## src/rtl/iir_pkg.sv

```systemverilog
// -----------------------------------------------------------------------------
// iir_pkg
// Shared widths, FSM state encoding and the 12-bit saturation helper used by
// the time-multiplexed first-order IIR cascade.
// -----------------------------------------------------------------------------
package iir_pkg;

    localparam int DW_IN = 11;  // input sample width
    localparam int DW    = 12;  // stage operand / output width
    localparam int CW    = 12;  // pole coefficient width
    localparam int ACC_W = 26;  // accumulator width
    localparam int SHIFT = 11;  // Q11 scaling of the coefficients

    // Sequencer states
    localparam logic [0:0] IDLE = 1'b0;
    localparam logic [0:0] RUN  = 1'b1;

    localparam logic signed [ACC_W-1:0] SAT_MAX = 26'sd2047;
    localparam logic signed [ACC_W-1:0] SAT_MIN = -26'sd2048;

    // Clamp a wide signed value into [-2048, 2047].
    function automatic logic signed [DW-1:0] sat12(input logic signed [ACC_W-1:0] v);
        logic signed [DW-1:0] r;
        if (v > SAT_MAX) begin
            r = 12'sh7FF;
        end else if (v < SAT_MIN) begin
            r = 12'sh800;
        end else begin
            r = v[DW-1:0];
        end
        return r;
    endfunction

endpackage

```

## src/rtl/iir_cascade_sequencer_mac.sv

```systemverilog
// -----------------------------------------------------------------------------
// iir_stage_mac
// Purely combinational shared datapath for one first-order section:
//   acc = ((x + x_prev) <<< 11) + a * y_prev ;  y = reduce12(acc >>> 11)
// Ports:
//   x, x_prev, y_prev : 12-bit signed operands
//   a                 : 12-bit signed pole coefficient (Q11)
//   y                 : 12-bit signed stage output (wrapped or saturated)
// -----------------------------------------------------------------------------
module iir_stage_mac
    import iir_pkg::*;
#(
    parameter int SAT = 0
) (
    input  logic signed [DW-1:0] x,
    input  logic signed [DW-1:0] x_prev,
    input  logic signed [DW-1:0] y_prev,
    input  logic signed [CW-1:0] a,
    output logic signed [DW-1:0] y
);

    logic signed [ACC_W-1:0] sum_ext;
    logic signed [ACC_W-1:0] a_ext;
    logic signed [ACC_W-1:0] yp_ext;
    logic signed [ACC_W-1:0] acc;
    logic signed [ACC_W-1:0] shifted;

    always_comb begin
        sum_ext = {{(ACC_W-DW){x[DW-1]}}, x} + {{(ACC_W-DW){x_prev[DW-1]}}, x_prev};
        a_ext   = {{(ACC_W-CW){a[CW-1]}}, a};
        yp_ext  = {{(ACC_W-DW){y_prev[DW-1]}}, y_prev};
        // Both products fit comfortably in 26 bits, so truncating the
        // full-width multiply keeps the exact result.
        acc     = (sum_ext <<< SHIFT) + a_ext * yp_ext;
        // Arithmetic shift gives floor division by 2048.
        shifted = acc >>> SHIFT;
    end

    generate
        if (SAT != 0) begin : g_sat
            assign y = sat12(shifted);
        end else begin : g_wrap
            assign y = shifted[DW-1:0];
        end
    endgenerate

endmodule

```

## src/rtl/iir_cascade_sequencer.sv

```systemverilog
// -----------------------------------------------------------------------------
// iir_cascade_sequencer
// Cascade of NSTAGES first-order IIR sections sharing one MAC, evaluated one
// stage per clock. Owns the per-stage history and the pole coefficient file.
// Ports:
//   clk, rst                  : clock, asynchronous active-high reset
//   in_valid, Xin, in_ready   : sample input handshake (11-bit signed)
//   out_valid, Yout           : one-cycle result pulse, Yout held between pulses
//   cfg_we, cfg_addr, cfg_data: coefficient write port (IDLE only)
//   cfg_err                   : pulses the cycle after a dropped write
//   clear                     : flush history while IDLE (blocks acceptance)
//   busy                      : high while the cascade is being evaluated
// -----------------------------------------------------------------------------
module iir_cascade_sequencer
    import iir_pkg::*;
#(
    parameter int                   NSTAGES   = 4,
    parameter logic signed [CW-1:0] A_DEFAULT = 12'sd276,
    parameter int                   SAT       = 0
) (
    input  logic                    clk,
    input  logic                    rst,
    input  logic                    in_valid,
    input  logic signed [DW_IN-1:0] Xin,
    output logic                    in_ready,
    output logic                    out_valid,
    output logic signed [DW-1:0]    Yout,
    input  logic                    cfg_we,
    input  logic [2:0]              cfg_addr,
    input  logic signed [CW-1:0]    cfg_data,
    output logic                    cfg_err,
    input  logic                    clear,
    output logic                    busy
);

    localparam logic [2:0] K_LAST = 3'(NSTAGES - 1);

    logic [0:0]           state_q, state_d;
    logic [2:0]           k_q, k_d;
    logic signed [DW-1:0] x_q, x_d;
    logic signed [DW-1:0] yout_q, yout_d;
    logic                 out_valid_q, out_valid_d;
    logic                 cfg_err_q, cfg_err_d;

    logic signed [DW-1:0] x_prev_q [NSTAGES];
    logic signed [DW-1:0] x_prev_d [NSTAGES];
    logic signed [DW-1:0] y_prev_q [NSTAGES];
    logic signed [DW-1:0] y_prev_d [NSTAGES];
    logic signed [CW-1:0] a_q      [NSTAGES];
    logic signed [CW-1:0] a_d      [NSTAGES];

    logic signed [DW-1:0] sel_x_prev, sel_y_prev, mac_y;
    logic signed [CW-1:0] sel_a;
    logic                 is_idle, is_run, accept, clear_hist, cfg_hit, cfg_ok;

    assign is_idle    = (state_q == IDLE);
    assign is_run     = (state_q == RUN);
    // clear takes priority over a sample in the same IDLE cycle
    assign in_ready   = is_idle & ~rst & ~clear;
    assign accept     = in_valid & in_ready;
    assign clear_hist = is_idle & clear;
    assign cfg_ok     = cfg_we & is_idle & cfg_hit;

    // Operand mux for the stage being evaluated, plus config address decode.
    // Compare-based selection keeps index widths independent of NSTAGES.
    always_comb begin
        sel_x_prev = '0;
        sel_y_prev = '0;
        sel_a      = '0;
        cfg_hit    = 1'b0;
        for (int i = 0; i < NSTAGES; i++) begin
            if (k_q == 3'(i)) begin
                sel_x_prev = x_prev_q[i];
                sel_y_prev = y_prev_q[i];
                sel_a      = a_q[i];
            end
            if (cfg_addr == 3'(i)) begin
                cfg_hit = 1'b1;
            end
        end
    end

    iir_stage_mac #(
        .SAT(SAT)
    ) u_mac (
        .x      (x_q),
        .x_prev (sel_x_prev),
        .y_prev (sel_y_prev),
        .a      (sel_a),
        .y      (mac_y)
    );

    // Per-stage next-state for history and coefficients
    generate
        for (genvar gi = 0; gi < NSTAGES; gi++) begin : g_stage
            logic stage_upd;
            assign stage_upd    = is_run & (k_q == 3'(gi));
            assign x_prev_d[gi] = clear_hist ? '0 : (stage_upd ? x_q   : x_prev_q[gi]);
            assign y_prev_d[gi] = clear_hist ? '0 : (stage_upd ? mac_y : y_prev_q[gi]);
            assign a_d[gi]      = (cfg_ok && (cfg_addr == 3'(gi))) ? cfg_data : a_q[gi];
        end
    endgenerate

    always_comb begin
        state_d     = state_q;
        k_d         = k_q;
        x_d         = x_q;
        yout_d      = yout_q;
        out_valid_d = 1'b0;
        cfg_err_d   = cfg_we & ~cfg_ok;
        if (is_idle) begin
            if (accept) begin
                state_d = RUN;
                k_d     = 3'd0;
                x_d     = {Xin[DW_IN-1], Xin};
            end
        end else begin
            // Each stage output is the next stage's input
            x_d = mac_y;
            if (k_q == K_LAST) begin
                yout_d      = mac_y;
                out_valid_d = 1'b1;
                state_d     = IDLE;
                k_d         = 3'd0;
            end else begin
                k_d = k_q + 3'd1;
            end
        end
    end

    always_ff @(posedge clk or posedge rst) begin
        if (rst) begin
            state_q     <= IDLE;
            k_q         <= 3'd0;
            x_q         <= '0;
            yout_q      <= '0;
            out_valid_q <= 1'b0;
            cfg_err_q   <= 1'b0;
            for (int i = 0; i < NSTAGES; i++) begin
                x_prev_q[i] <= '0;
                y_prev_q[i] <= '0;
                a_q[i]      <= A_DEFAULT;
            end
        end else begin
            state_q     <= state_d;
            k_q         <= k_d;
            x_q         <= x_d;
            yout_q      <= yout_d;
            out_valid_q <= out_valid_d;
            cfg_err_q   <= cfg_err_d;
            for (int i = 0; i < NSTAGES; i++) begin
                x_prev_q[i] <= x_prev_d[i];
                y_prev_q[i] <= y_prev_d[i];
                a_q[i]      <= a_d[i];
            end
        end
    end

    assign out_valid = out_valid_q;
    assign Yout      = yout_q;
    assign cfg_err   = cfg_err_q;
    assign busy      = is_run;

endmodule
```

## config.mk

```make
export PLATFORM = ihp-sg13g2
export DESIGN_NAME = iir_cascade_sequencer
export DESIGN_NICKNAME = d
export VERILOG_FILES = /design/src/rtl/iir_pkg.sv /design/src/rtl/iir_cascade_sequencer_mac.sv /design/src/rtl/iir_cascade_sequencer.sv
export SDC_FILE = /design/constraint.sdc
export NUM_CORES = 1
export LEC_CHECK = 0
export ABC_AREA = 1
export BUFFER_PORTS_ARGS = -buffer_cell sg13g2_buf_2
export CAP_MARGIN = 40
export CORE_MARGIN = 20
export CORE_UTILIZATION = 45
export DETAILED_ROUTE_END_ITERATION = 8
export MAX_ROUTING_LAYER = Metal4
export SYNTH_ARGS = -nofsm -noshare
export SYNTH_HDL_FRONTEND = slang
export SYNTH_SLANG_ARGS = --single-unit
```

## constraint.sdc

```tcl
create_clock -name clk -period 4.3 [get_ports clk]
set_input_delay 0 -clock clk [delete_from_list [all_inputs] [get_ports clk]]
set_output_delay 0 -clock clk [all_outputs]
set_load 0.005 [all_outputs]
```

After elaboration in Yosys (flattened, before gate mapping)
Cells that the tools add are included.

word-level totals
  register bits after elaboration = 174
  latch bits = 0
  RAM bits = 0
  ROM bits = 0
  output and inout port bits = 16
  logic and storage cells = 97
  memories kept = 0

cells by class
  $add $sub $neg = 3
  multipliers = 1
  divide/modulo/power cells = 0
  magnitude comparators = 0
  equal/unequal tests = 6
  shift-type cells = 0
  multiplexer cells = 42
  bitwise operators = 15
  reductions and logical operators = 12

operators with widths
  kind                                           number
  2-to-1 mux 12 bit                              30
  adder 23 bit                                   1
  multiplier 12 x 12 -> 23 bit                   1
  adder 12 bit                                   1
  == test 3 x 2 -> 1 bit, second input constant  4
  bitwise AND 1 bit                              11
  nonzero test 2 bit                             5
  2-to-1 mux 1 bit                               9
  2-to-1 mux 3 bit                               3
  == test 3 x 1 -> 1 bit, second input constant  2
  zero test 3 bit                                2
  logical AND 1 bit                              4
  inverter 1 bit                                 4
  adder 3 x 1 -> 3 bit, second input constant    1
  AND reduction 2 bit                            1

Longest topological paths before layout
Gate-level depths: netlist of the first run.

  word-level depth = 9
  mapped depth = 51
  mapped depth without buffers = 48

Hierarchy
Synthesis of the first run repeated with hierarchy kept, for this count alone.

second synthesis, totals
  cells, all modules = 2,403
  area total of the unflattened synthesis = 29,122.6 um^2

modules (own cells, without submodules)
  module                 instances  cells an instance  area each (um^2)
  iir_cascade_sequencer  1          1,046              16,320.5
  iir_stage_mac          1          1,357              12,802.1

Worst setup path before layout of the first run
OpenSTA, ideal clock, no wires.

  kind = register -> register
  from = register k_q[0]
  to = register y_prev_q[35] (netlist bit)
  library setup time = 0.117 ns
  arrival = 3.446 ns
  data required time = 4.183 ns
  path slack = 0.737 ns
  cell stages (with the launch flop) = 45
  period minus slack after synthesis = 3.563 ns
  path through = dfrbpq_1 -> buf_16 -> nand2_2 -> nor2_2 -> buf_8 -> buf_16 -> buf_16 -> nand2_1 -> nand2_1 -> nor2_2 -> buf_8 -> nor2_1 -> xnor2_1 -> nor2_1 -> nor2b_1 -> nand2b_1 -> buf_4 -> nand2_1 -> [... 9 more ...] -> nor2b_1 -> nor3_2 -> a21oi_2 -> o21ai_1 -> nand3_1 -> nand2_2 -> nand2_2 -> nand2_2 -> nand2_2 -> nand2_2 -> nand3_1 -> nand2_2 -> nand3_1 -> nand2_2 -> nand3_1 -> nand2_2 -> nand3_1 -> nand2_2

between the ends
  longest elaborated chain between the ends = 9

RTL lines
  element                                                       RTL line                                                          text
  start, declared                                               iir_cascade_sequencer.sv:39                                       logic [2:0] k_q, k_d;
  start signal, assigned                                        iir_cascade_sequencer.sv:146                                      k_q <= k_d;
  zero test 3 bit                                               iir_cascade_sequencer.sv:72                                       if (k_q == 3'(i)) begin
  2-to-1 mux 12 bit (4 in a row)                                iir_cascade_sequencer.sv:72
  multiplier 12 x 12 -> 23 bit or adder 12 bit (tied branches)  iir_cascade_sequencer_mac.sv:34, iir_cascade_sequencer_mac.sv:29
  adder 23 bit                                                  iir_cascade_sequencer_mac.sv:34                                   acc = (sum_ext <<< SHIFT) + a_ext * yp_ext;
  2-to-1 mux 12 bit (2 in a row)                                iir_cascade_sequencer.sv:99                                       assign y_prev_d[gi] = clear_hist ? '0 : (stage_upd ? mac_y : y_prev_q[gi]);
  end signal, assigned by index                                 iir_cascade_sequencer.sv:153                                      y_prev_q[i] <= y_prev_d[i];
  end, declared                                                 iir_cascade_sequencer.sv:47                                       logic signed [DW-1:0] y_prev_q [NSTAGES];

Parallel ways exist; a longest one is shown, timed or not. The select of a mux whose other input is x is not followed.
A chain may end at the register's enable or synchronous reset.

Worst setup path in the final report of the first run
  from = register k_q[1]
  to = register y_prev_q[35] (netlist bit)

The elaborated chain is that of the path after synthesis.

==> results of run 1 <==
worst min-delay path by stage:
| stage | start | endpoint | cells past startpoint |
|---|---|---|---|
| 6_report | clear | x_q[7] | 6 |
| 5_1_grt | clear | x_q[7] | 6 |
| 4_1_cts | clear | x_q[7] | 6 |
| 3_5_place_dp | cfg_we | cfg_err | 3 |
| 3_3_place_gp | cfg_we | cfg_err | 3 |
| 2_1_floorplan | rst | in_ready | 1 |
sequential cells by signal, indices dropped and copies added, names as in the netlist:
name,count
a_q,48
x_prev_q,48
y_prev_q,48
Yout,12
x_q,12
k_q,3
busy,1
cfg_err,1
out_valid,1
layer usage:
metal   up-vias  global-route usage
Metal1     7847                   -
Metal2     6723               0.226
Metal3      454               0.142
Metal4        0             0.00291
Metal5        -                   -
cells in the mapped netlist, drive strengths merged, types with 36 or more instances:
master and count:
a21o 36, a21oi 88, buf 94, dfrbpq 174, inv 232, nand2 627
nand2b 60, nand3 131, nor2 214, nor2b 51, o21ai 168, xnor2 126
xor2 114
per-stage QoR:
| stage | setup slack, ns | setup TNS [ns] | cells | utilization |
|---|---|---|---|---|
| finish | 0.117 | 0 | 2568 | 0.517 |
| global route | -0.235 | -4.61 | 2568 | 0.517 |
| CTS | 0.00189 | 0 | 2452 | 0.494 |
| detailed placement | -0.135 | -0.913 | 2351 | 0.458 |
| global placement | 0.0311 | 0 | 2351 | 0.458 |
| floorplan | 0.737 | 0 | 2249 | - |
final cells by class:
type,count,area [sq um]
Fill cell,3672,29600
Multi-Input combinational cell,1749,16800
Sequential cell,174,8530
Timing Repair Buffer,350,3360
Clock buffer,49,1500
Inverter,232,1360
Clock inverter,14,76.2
repair_timing:
item / in CTS / in global routing
pin swaps: 1 / 92
hold buffers: 34 / 0
hold endpoints to repair: 65 / 0
setup buffers: 4 / 116
resized for setup: 6 / 102
setup endpoints to repair: 16 / 57
critical path, delay by kind of cell (launching register included):
kind | cells | cell delay [ns]
buffers and inverters | 6 | 0.55
and+or+nand+nor | 29 | 2.26
xor gates and xnor gates | 3 | 0.43
DFF | 1 | 0.25
AOI/OAI and AO/OA | 4 | 0.53
cells by family after synthesis:
family | Yosys count | share of synthesized area
simple gates | 1159 | 0.340
flops | 174 | 0.304
xor+xnor | 240 | 0.124
compound gates | 326 | 0.114
buf+inv | 326 | 0.103
mux | 24 | 0.0155
==> out/metrics.cfg, run 1 <==
[job]
cap_violations=0

[drt]
drt-initial-drc-count=759
routed_wl_metal3_mm=26.1
ant_nets=0
highest_metal_layer_with_signal_wires=Metal4
postRouteWirelength_mm=60.0
vias=15000
drt-vias-per-instance=5.85
metal2Wirelength_mm=30.9
detailroute.wirelength.metal4_mm=3.06
routed_wire_length_per_instance_um=23.4
drc_errors=0
detail_route.first_pass.iterations=5

[place]
port-buffer-count=46
detailed_place.area_sq_mm=0.0280
gp_congestion=0.624
detailed_place_hpwl_mm=47.5

[layout]
final_net_count=2587
layout_commonest_cell=sg13g2_nand2_1
most-common-layout-cells=sg13g2_nand2_1 (531), sg13g2_inv_1 (225), sg13g2_buf_1 (222)
area.growth.synth_to_final_pct=12.9
layout.cell_area.non_filler_sq_mm=0.0316
drive_gt1_frac=0.135
num_antenna_cells=0

[grt]
antenna_found_initial=0
grtUsageTotal=0.125
number_of_global_route_vias_before_repair=14500
global_route_wire_length_before_repair_mm=92.0
globalRouteOverflowTotal=0
grt_start_max_net_pins=17

[critical_path]
critical_path.reg2reg.startpoint=k_q[1]
arrival_ns=4.43
ff2ff_setup_slack_ns=0.12
standard_cell_with_the_maximum_stage_delay_on_the_critical_path=sg13g2_dfrbpq_2
crit-reg2reg-capture=y_prev_q[35]
timing.critical_path.fanout_max=7
critical-path-max-stage-delay_ns=0.25
required_time_of_the_critical_path_ns=4.55
crit_start=k_q[1]
setup.worst_path.end_class=flip-flop
path_class=flip-flop to flip-flop
path_common_cell=sg13g2_nand2_2
timing.critical_path.from_type=flip-flop
cp_endpoint=y_prev_q[35]
reg2reg_depth=42

[sta]
fmax_mhz=239
min_period_ns=4.18
hold_viol_final=0
drv_fanout=1
worstMarginPinSlew_ns=0.409
finalCritPeriodShare=0.973
finalClockSkew_ns=0.00660
slew-limit-headroom=0.837
finalMaxSlewViolations=0
timing.hold.ws_ns=0.0565
grt_setup_unrepaired=yes
timing.final.setup_violations=0

[synth]
post_synth_num_cell_types=35
synth_area_leader_cell=sg13g2_dfrbpq_1
synth.cell_area_sq_mm=0.0280
yosysTopAreaCellShare=0.304
netlist_top_cells_area=sg13g2_dfrbpq_1 (30%), sg13g2_nand2_1 (14%), sg13g2_xnor2_1 (6.5%), sg13g2_xor2_1 (5.9%), sg13g2_o21ai_1 (5.4%)
synth_warnings=1
synth-seq-cells=174
synth_cells=2249
synth_nets=2280
yosys_most_used_dff=sg13g2_dfrbpq_1
avgSynthCellArea_sq_um=12.5
synth-seq-area-share=0.304

[floorplanning]
num_rows=65
die_h_um=290
initial_core_util=0.458
die_area_sq_mm=0.0838
io-pin-count=47
core-area_sq_mm=0.0612
n_tap_cell=0
die_w_um=290

[clock_network]
cts_tree=done
ctsRootBufferMaster=sg13g2_buf_8
worst_skew_pair_later_pin_latency_ns=0.37
inserted_clock_buffers=49
cts_htree_levels=5
clock_sink_count=174
clk_pin_slew_ns=0.03
cts_max_path_buffers=3

[run_status]
outcome=finished, violations left
violations=fanout limit

[worst_hold_path]
timing.hold.worst.class=input port to flip-flop

Power of run 1 is not shown: default switching activity piles up to over one toggle a cycle in this logic, so the estimate is an artifact.
==> inputs of run 2 (changes only) <==
CORE_ASPECT_RATIO = 0.6   (was default)
CTS_CLUSTER_DIAMETER = 40   (was default)
==> run 2 against run 1 <==
Effect of this change: highest routed layer unchanged; worst hold slack better by 0.024 ns; maximum frequency down 1.7%; the flow still finishes with violations (fanout limit); core utilization up 2.4 points; critical path type unchanged.
==> out/metrics.cfg, run 2 (synthesis results as in run 1) <==
[sta]
timing.final.setup_violations=0  ; unchanged
fmax_mhz=235  ; -1.7%
finalMaxSlewViolations=0  ; unchanged
finalClockSkew_ns=0.0125  ; +0.00587 ns
grt_setup_unrepaired=yes
finalCritPeriodShare=0.989  ; +0.0167
worstMarginPinSlew_ns=0.535  ; +0.126 ns
slew-limit-headroom=0.787  ; -0.0503
timing.hold.ws_ns=0.0805  ; +0.0241 ns
drv_fanout=1  ; unchanged
hold_viol_final=0  ; unchanged
min_period_ns=4.25  ; +0.0718 ns

[drt]
drc_errors=0  ; unchanged
metal2Wirelength_mm=29.3  ; -5.3%
detailroute.wirelength.metal4_mm=2.09  ; -32%
vias=15200  ; +1.2%
routed_wl_metal3_mm=34.1  ; +31%
drt-vias-per-instance=5.83  ; -0.35%
routed_wire_length_per_instance_um=25.1  ; +7.4%
postRouteWirelength_mm=65.5  ; +9.0%
ant_nets=0  ; unchanged
detail_route.first_pass.iterations=5  ; unchanged
drt-initial-drc-count=700  ; -7.8%

[layout]
num_antenna_cells=0  ; unchanged
area.growth.synth_to_final_pct=17.4
instances_no_fill=2608  ; +1.6%
largestRegisters=a_q: 48 flops, x_prev_q: 48 flops, y_prev_q: 48 flops
layout.cell_area.non_filler_sq_mm=0.0329  ; +4.0%
drive_gt1_frac=0.153  ; +0.0182
final_core_utilization=0.541  ; +0.0244
most-common-layout-cells=sg13g2_nand2_1 (513), sg13g2_buf_1 (249), sg13g2_inv_1 (224)
final_net_count=2627  ; +1.5%
layout_commonest_cell=sg13g2_nand2_1

[run_status]
outcome=finished, violations left
violations=fanout limit

[grt]
global_route_wire_length_before_repair_mm=99.5  ; +8.2%
gr-usage-metal2=0.199  ; -0.0261
globalRouteOverflowTotal=0  ; unchanged
grt_start_max_net_pins=17  ; unchanged
grtUsageTotal=0.136  ; +0.0113
globalRoutemetal3Util=0.193  ; +0.0510
number_of_global_route_vias_before_repair=15500  ; +6.9%
antenna_found_initial=0  ; unchanged
global_route.peak_usage_layer=Metal2
grt.metal4_usage=0.00111  ; -0.00180

[critical_path]
required_time_of_the_critical_path_ns=4.46  ; -0.09 ns
standard_cell_with_the_maximum_stage_delay_on_the_critical_path=sg13g2_dfrbpq_2
arrival_ns=4.42  ; about the same
critical-path-max-stage-delay_ns=0.23  ; -0.02 ns
reg2reg_depth=35  ; -17%
setup.worst_path.end_class=flip-flop
path_common_cell=sg13g2_nand2_2
path_class=flip-flop to flip-flop
timing.critical_path.fanout_max=7  ; unchanged
timing.critical_path.from_type=flip-flop

[place]
gp_congestion=0.605  ; -3.1%
detailed_place_hpwl_mm=51.9  ; +9.3%
detailed_place.area_sq_mm=0.0287  ; +2.5%
port-buffer-count=46  ; unchanged
placed_cells=2422  ; +3.0%

[floorplanning]
core-area_sq_mm=0.0608  ; -0.70%
n_tap_cell=0  ; unchanged
die_area_sq_mm=0.0845  ; +0.78%
initial_core_util=0.461  ; +0.00321
num_rows=50  ; -23%
die_h_um=233  ; -19%
die_w_um=362  ; +25%
io-pin-count=47  ; unchanged

[clock_network]
cts_max_path_buffers=3  ; unchanged
clock_sink_count=174  ; unchanged
cts_htree_levels=5  ; unchanged
ctsRootBufferMaster=sg13g2_buf_16
inserted_clock_buffers=49  ; unchanged
clk_pin_slew_ns=0.02  ; about the same
cts_tree=done
worst_skew_pair_later_pin_latency_ns=0.30  ; -0.07 ns

[job]
cap_violations=0  ; unchanged

[worst_hold_path]
timing.hold.worst.class=input port to async pin

==> run 2: final cells by class <==
class / instances / area [sq um]
multi-input cells: 1749 / 17000
clock inverters: 14 / 76.2
clock buffers: 49 / 2220
fillers: 3473 / 27900
inverters: 232 / 1360
flip-flops and latches: 174 / 8530
repair buffers: 390 / 3770
==> run 2: worst max-delay path: cells and delay by family (launching register included) <==
family	cells	cell delay (ns)
buf+inv	5	0.52
compound gates	3	0.32
simple gates	18	1.59
flops	1	0.23
xor+xnor	9	1.48
==> run 2: repair_timing <==
| action | 4_1_cts | 5_1_grt |
|---|---|---|
| setup buffers | 5 | 88 |
| setup endpoints to repair | 23 | 43 |
| cloned | 0 | 0 |
| hold endpoints to repair | 62 | 0 |
| pin swaps | 4 | 120 |
| hold buffers | 30 | 0 |
| gates resized for setup | 2 | 136 |
==> run 2: stage by stage <==
stage / setup WS (ns) / TNS, ns
3_3_place_gp: -0.0228 / -0.0677
5_1_grt: -0.235 / -3.61
4_1_cts: 0.00277 / 0
6_report: 0.0453 / 0
2_1_floorplan: 0.737 / 0
3_5_place_dp: -0.122 / -1.14
==> run 2: routing by layer <==
layer,vias to the layer above,share of wire
Metal1,7910,-
Metal2,6921,0.45
Metal3,373,0.52
Metal4,0,0.032
Metal5,-,0
==> run 2: path summary, 6_finish.rpt <==
| path | from | to | slack [ns] |
|---|---|---|---|
| worst max register to register | k_q[0] | Yout[11] | 0.05 |
| max in group asynchronous | rst | a_q[40] | 2.95 |
| worst min register to register | x_prev_q[22] | x_prev_q[22] | 0.29 |
| worst min-delay path | rst | busy | 0.08 |
| min in group clk | rst | x_q[8] | 0.13 |
| worst max-delay path | k_q[0] | Yout[11] | 0.05 |
Power of run 2 is left out for the same reason.
==> inputs of run 3 (changes only) <==
ABC_AREA = default   (was 1)
MAX_ROUTING_LAYER = default   (was Metal4)
==> run 3 against run 2 <==
Effect of this change: the flow still finishes with violations (fanout limit); core utilization fell by 0.98 points; cell area fell by 0.65%; clock skew is 0.012 ns higher; final cell count shrank 10%; via count rose by 0.74%; worst hold slack better by 0.0030 ns; first-iteration DRC count is 27% higher; sequential cell count stayed put; register-to-register slack gained 0.22 ns; global-route usage fell by 3.6 points; worst setup slack better by 0.22 ns; synthesized area grew 2.3%.
==> out/metrics.cfg, run 3 <==
[layout]
layout.cell_area.non_filler_sq_mm=0.0327  ; -0.65%
num_antenna_cells=0  ; unchanged
layout.area.seq_sq_mm=0.00853  ; about the same
final_net_count=2366  ; -9.9%
n_fill_cell=3503  ; +0.86%
drive_gt1_frac=0.0890  ; -0.0643
largestRegisters=a_q: 48 flops, x_prev_q: 48 flops, y_prev_q: 48 flops
multiInputGateArea_sq_mm=0.0181  ; +6.6%
layout_commonest_cell=sg13g2_buf_1
most-common-layout-cells=sg13g2_buf_1 (240), sg13g2_nand2_1 (239), sg13g2_xnor2_1 (237)
area.growth.synth_to_final_pct=14.1

[grt]
antenna_found_initial=0  ; unchanged
number_of_global_route_vias_before_repair=15200  ; -2.2%
global_route_wire_length_before_repair_mm=103  ; +3.4%
gr-usage-metal2=0.203  ; +0.00310
grtUsageTotal=0.101  ; -0.0356
globalRouteOverflowTotal=0  ; unchanged
grt_start_max_net_pins=17  ; unchanged
global_route.peak_usage_layer=Metal2
globalRoutemetal3Util=0.195  ; +0.00238
grt.metal4_usage=0.00373  ; +0.00262

[synth]
synth-seq-cells=174  ; unchanged
post_synth_num_cell_types=35  ; unchanged
synth_warnings=1  ; unchanged
synth_nets=2143  ; -6.0%
synth_area_leader_cell=sg13g2_dfrbpq_1
synth.cell_area_sq_mm=0.0287  ; +2.3%
synth_cells=2112  ; -6.1%
synth_commonest_cells=sg13g2_nand2_1 (240), sg13g2_nor2_1 (237), sg13g2_xnor2_1 (237)
avgSynthCellArea_sq_um=13.6  ; +8.9%
yosys_most_used_dff=sg13g2_dfrbpq_1
synth-seq-area-share=0.298  ; -0.00676
yosysTopAreaCellShare=0.298  ; -0.00676
yosys.cell_count.top_type=sg13g2_nand2_1
netlist_top_cells_area=sg13g2_dfrbpq_1 (30%), sg13g2_xnor2_1 (12%), sg13g2_o21ai_1 (6.5%), sg13g2_nand2_1 (6.1%), sg13g2_nor2_1 (6.0%)

[sta]
slew-limit-headroom=0.789  ; +0.00229
fmax_mhz=248  ; +5.3%
hold_viol_final=0  ; unchanged
finalMaxSlewViolations=0  ; unchanged
finalCritPeriodShare=0.939  ; -0.0501
worstMarginPinSlew_ns=0.529  ; -0.00574 ns
postLayoutSetupSlackWorst_ns=0.261  ; +0.215 ns
drv_fanout=1  ; unchanged
finalClockSkew_ns=0.0243  ; +0.0119 ns
timing.final.setup_violations=0  ; unchanged
min_period_ns=4.04  ; -0.215 ns

[drt]
drt-vias-per-instance=6.53  ; +12%
drt-initial-drc-count=890  ; +27%
detail_route.first_pass.iterations=6  ; +1
ant_nets=0  ; unchanged
drc_errors=0  ; unchanged
vias=15300  ; +0.74%
postRouteWirelength_mm=68.9  ; +5.3%
routed_wire_length_per_instance_um=29.4  ; +17%

[place]
detailed_place_hpwl_mm=54.3  ; +4.7%
port-buffer-count=46  ; unchanged
gp_congestion=0.535  ; -12%
detailedPlace.worstSlack_ns=-0.0646  ; +0.0576 ns
detailed_place.area_sq_mm=0.0289  ; +0.52%

[worst_hold_path]
timing.hold.worst.class=input port to flip-flop

[run_status]
outcome=finished, violations left
violations=fanout limit

[clock_network]
inserted_clock_buffers=49  ; unchanged
cts_tree=done
cts_max_path_buffers=3  ; unchanged
cts_htree_levels=5  ; unchanged
clock_sink_count=174  ; unchanged
clk_pin_slew_ns=0.02  ; about the same
ctsRootBufferMaster=sg13g2_buf_16
worst_skew_pair_later_pin_latency_ns=0.30  ; about the same

[job]
cap_violations=0  ; unchanged

[floorplanning]
core-area_sq_mm=0.0615  ; +1.2%
die_area_sq_mm=0.0861  ; +1.9%
io-pin-count=47  ; unchanged
die_w_um=366  ; +1.0%
n_tap_cell=0  ; unchanged
die_h_um=235  ; +0.93%
num_rows=50  ; unchanged
initial_core_util=0.466  ; +0.00492

[critical_path]
path_class=flip-flop to flip-flop
timing.critical_path.from_type=flip-flop
arrival_ns=4.21  ; -0.21 ns
required_time_of_the_critical_path_ns=4.47  ; about the same
setup.worst_path.end_class=flip-flop
timing.critical_path.fanout_max=7  ; unchanged

==> run 3: changes by cell type after synthesis, moves of 32 or more <==
cell and delta:
sg13g2_a21oi_1 +69, sg13g2_mux2_1 +57, sg13g2_buf_2 +32, sg13g2_nand3_1 -39, sg13g2_nand2_1 -316, sg13g2_xor2_1 -53, sg13g2_o21ai_1 +38, sg13g2_nand2_2 -69
sg13g2_inv_1 -164, sg13g2_nor2_1 +61, sg13g2_buf_1 +112, sg13g2_xnor2_1 +111
==> run 3: critical path, stage by stage (launching register included) <==
cell and delay (ns):
sg13g2_dfrbpq_1 0.24, sg13g2_buf_4 0.16, sg13g2_mux2_1 0.17, sg13g2_or3_2 0.24, sg13g2_buf_2 0.13, sg13g2_a21o_1 0.18, sg13g2_o21ai_1 0.23, sg13g2_buf_2 0.15
sg13g2_nand3_1 0.18, sg13g2_a21oi_1 0.16, sg13g2_nand4_1 0.14, sg13g2_a21oi_1 0.15, sg13g2_xor2_1 0.14, sg13g2_xnor2_1 0.12, sg13g2_inv_1 0.07, sg13g2_a221oi_1 0.14
sg13g2_o21ai_1 0.11, sg13g2_o21ai_1 0.06, sg13g2_nand2_2 0.12, sg13g2_a221oi_1 0.17, sg13g2_nor4_2 0.12, sg13g2_or4_1 0.22, sg13g2_nand2_1 0.08, sg13g2_mux2_2 0.25
sg13g2_buf_1 0.09, sg13g2_a21oi_1 0.06
==> run 3: logic make-up after synthesis <==
logic type | share of synthesized area
muxes | 0.0832
AOI/OAI and AO/OA | 0.164
DFF | 0.298
buffers and inverters | 0.0754
and+or+nand+nor | 0.229
xor gates and xnor gates | 0.151
==> run 3: worst paths after layout <==
path	slack, ns	start	depth (start not counted)	to
max in group asynchronous	2.93	rst	7	a_q[43]
worst min-delay path	0.08	clear	4	x_prev_q[23]
worst max-delay path	0.26	k_q[1]	25	Yout[11]
worst max register to register	0.26	k_q[1]	25	Yout[11]
worst min register to register	0.28	Yout[0]	2	Yout[0]
min in group asynchronous	0.09	rst	2	x_prev_q[34]
==> run 3: metal layers <==
layer   vias up  routed length (um)
Metal3      499               35700
Metal1     7680                   -
Metal5        -                 354
Metal2     7119               30200
Metal4       18                2670
==> run 3: repair_timing <==
| action | 4_1_cts | 5_1_grt |
|---|---|---|
| setup endpoints to repair | 18 | 64 |
| hold buffers | 30 | 0 |
| setup buffers | 4 | 90 |
| pin swaps | 2 | 68 |
| endpoints found under the hold margin | 62 | 0 |
| gates resized for setup | 2 | 67 |
==> run 3: stage by stage <==
stage,util,hold slack (ns),setup TNS [ns],instances
after floorplan,-,0.0366,0,2112
after global placement,0.470,0.177,0,2161
after detailed placement,0.470,0.177,-0.483,2161
after CTS,0.516,0.0330,0,2258
after global routing,0.531,0.0307,-0.739,2347
final,0.531,0.0836,0,2347
==> run 3: cell type report <==
cell class                      instances  area share
Timing Repair Buffer                  381       0.107
Clock buffer                           49      0.0680
Sequential cell                       174       0.261
Inverter                               51     0.00849
Clock inverter                         14     0.00233
Multi-Input combinational cell       1678       0.553
Power of run 3 is left out for the same reason.
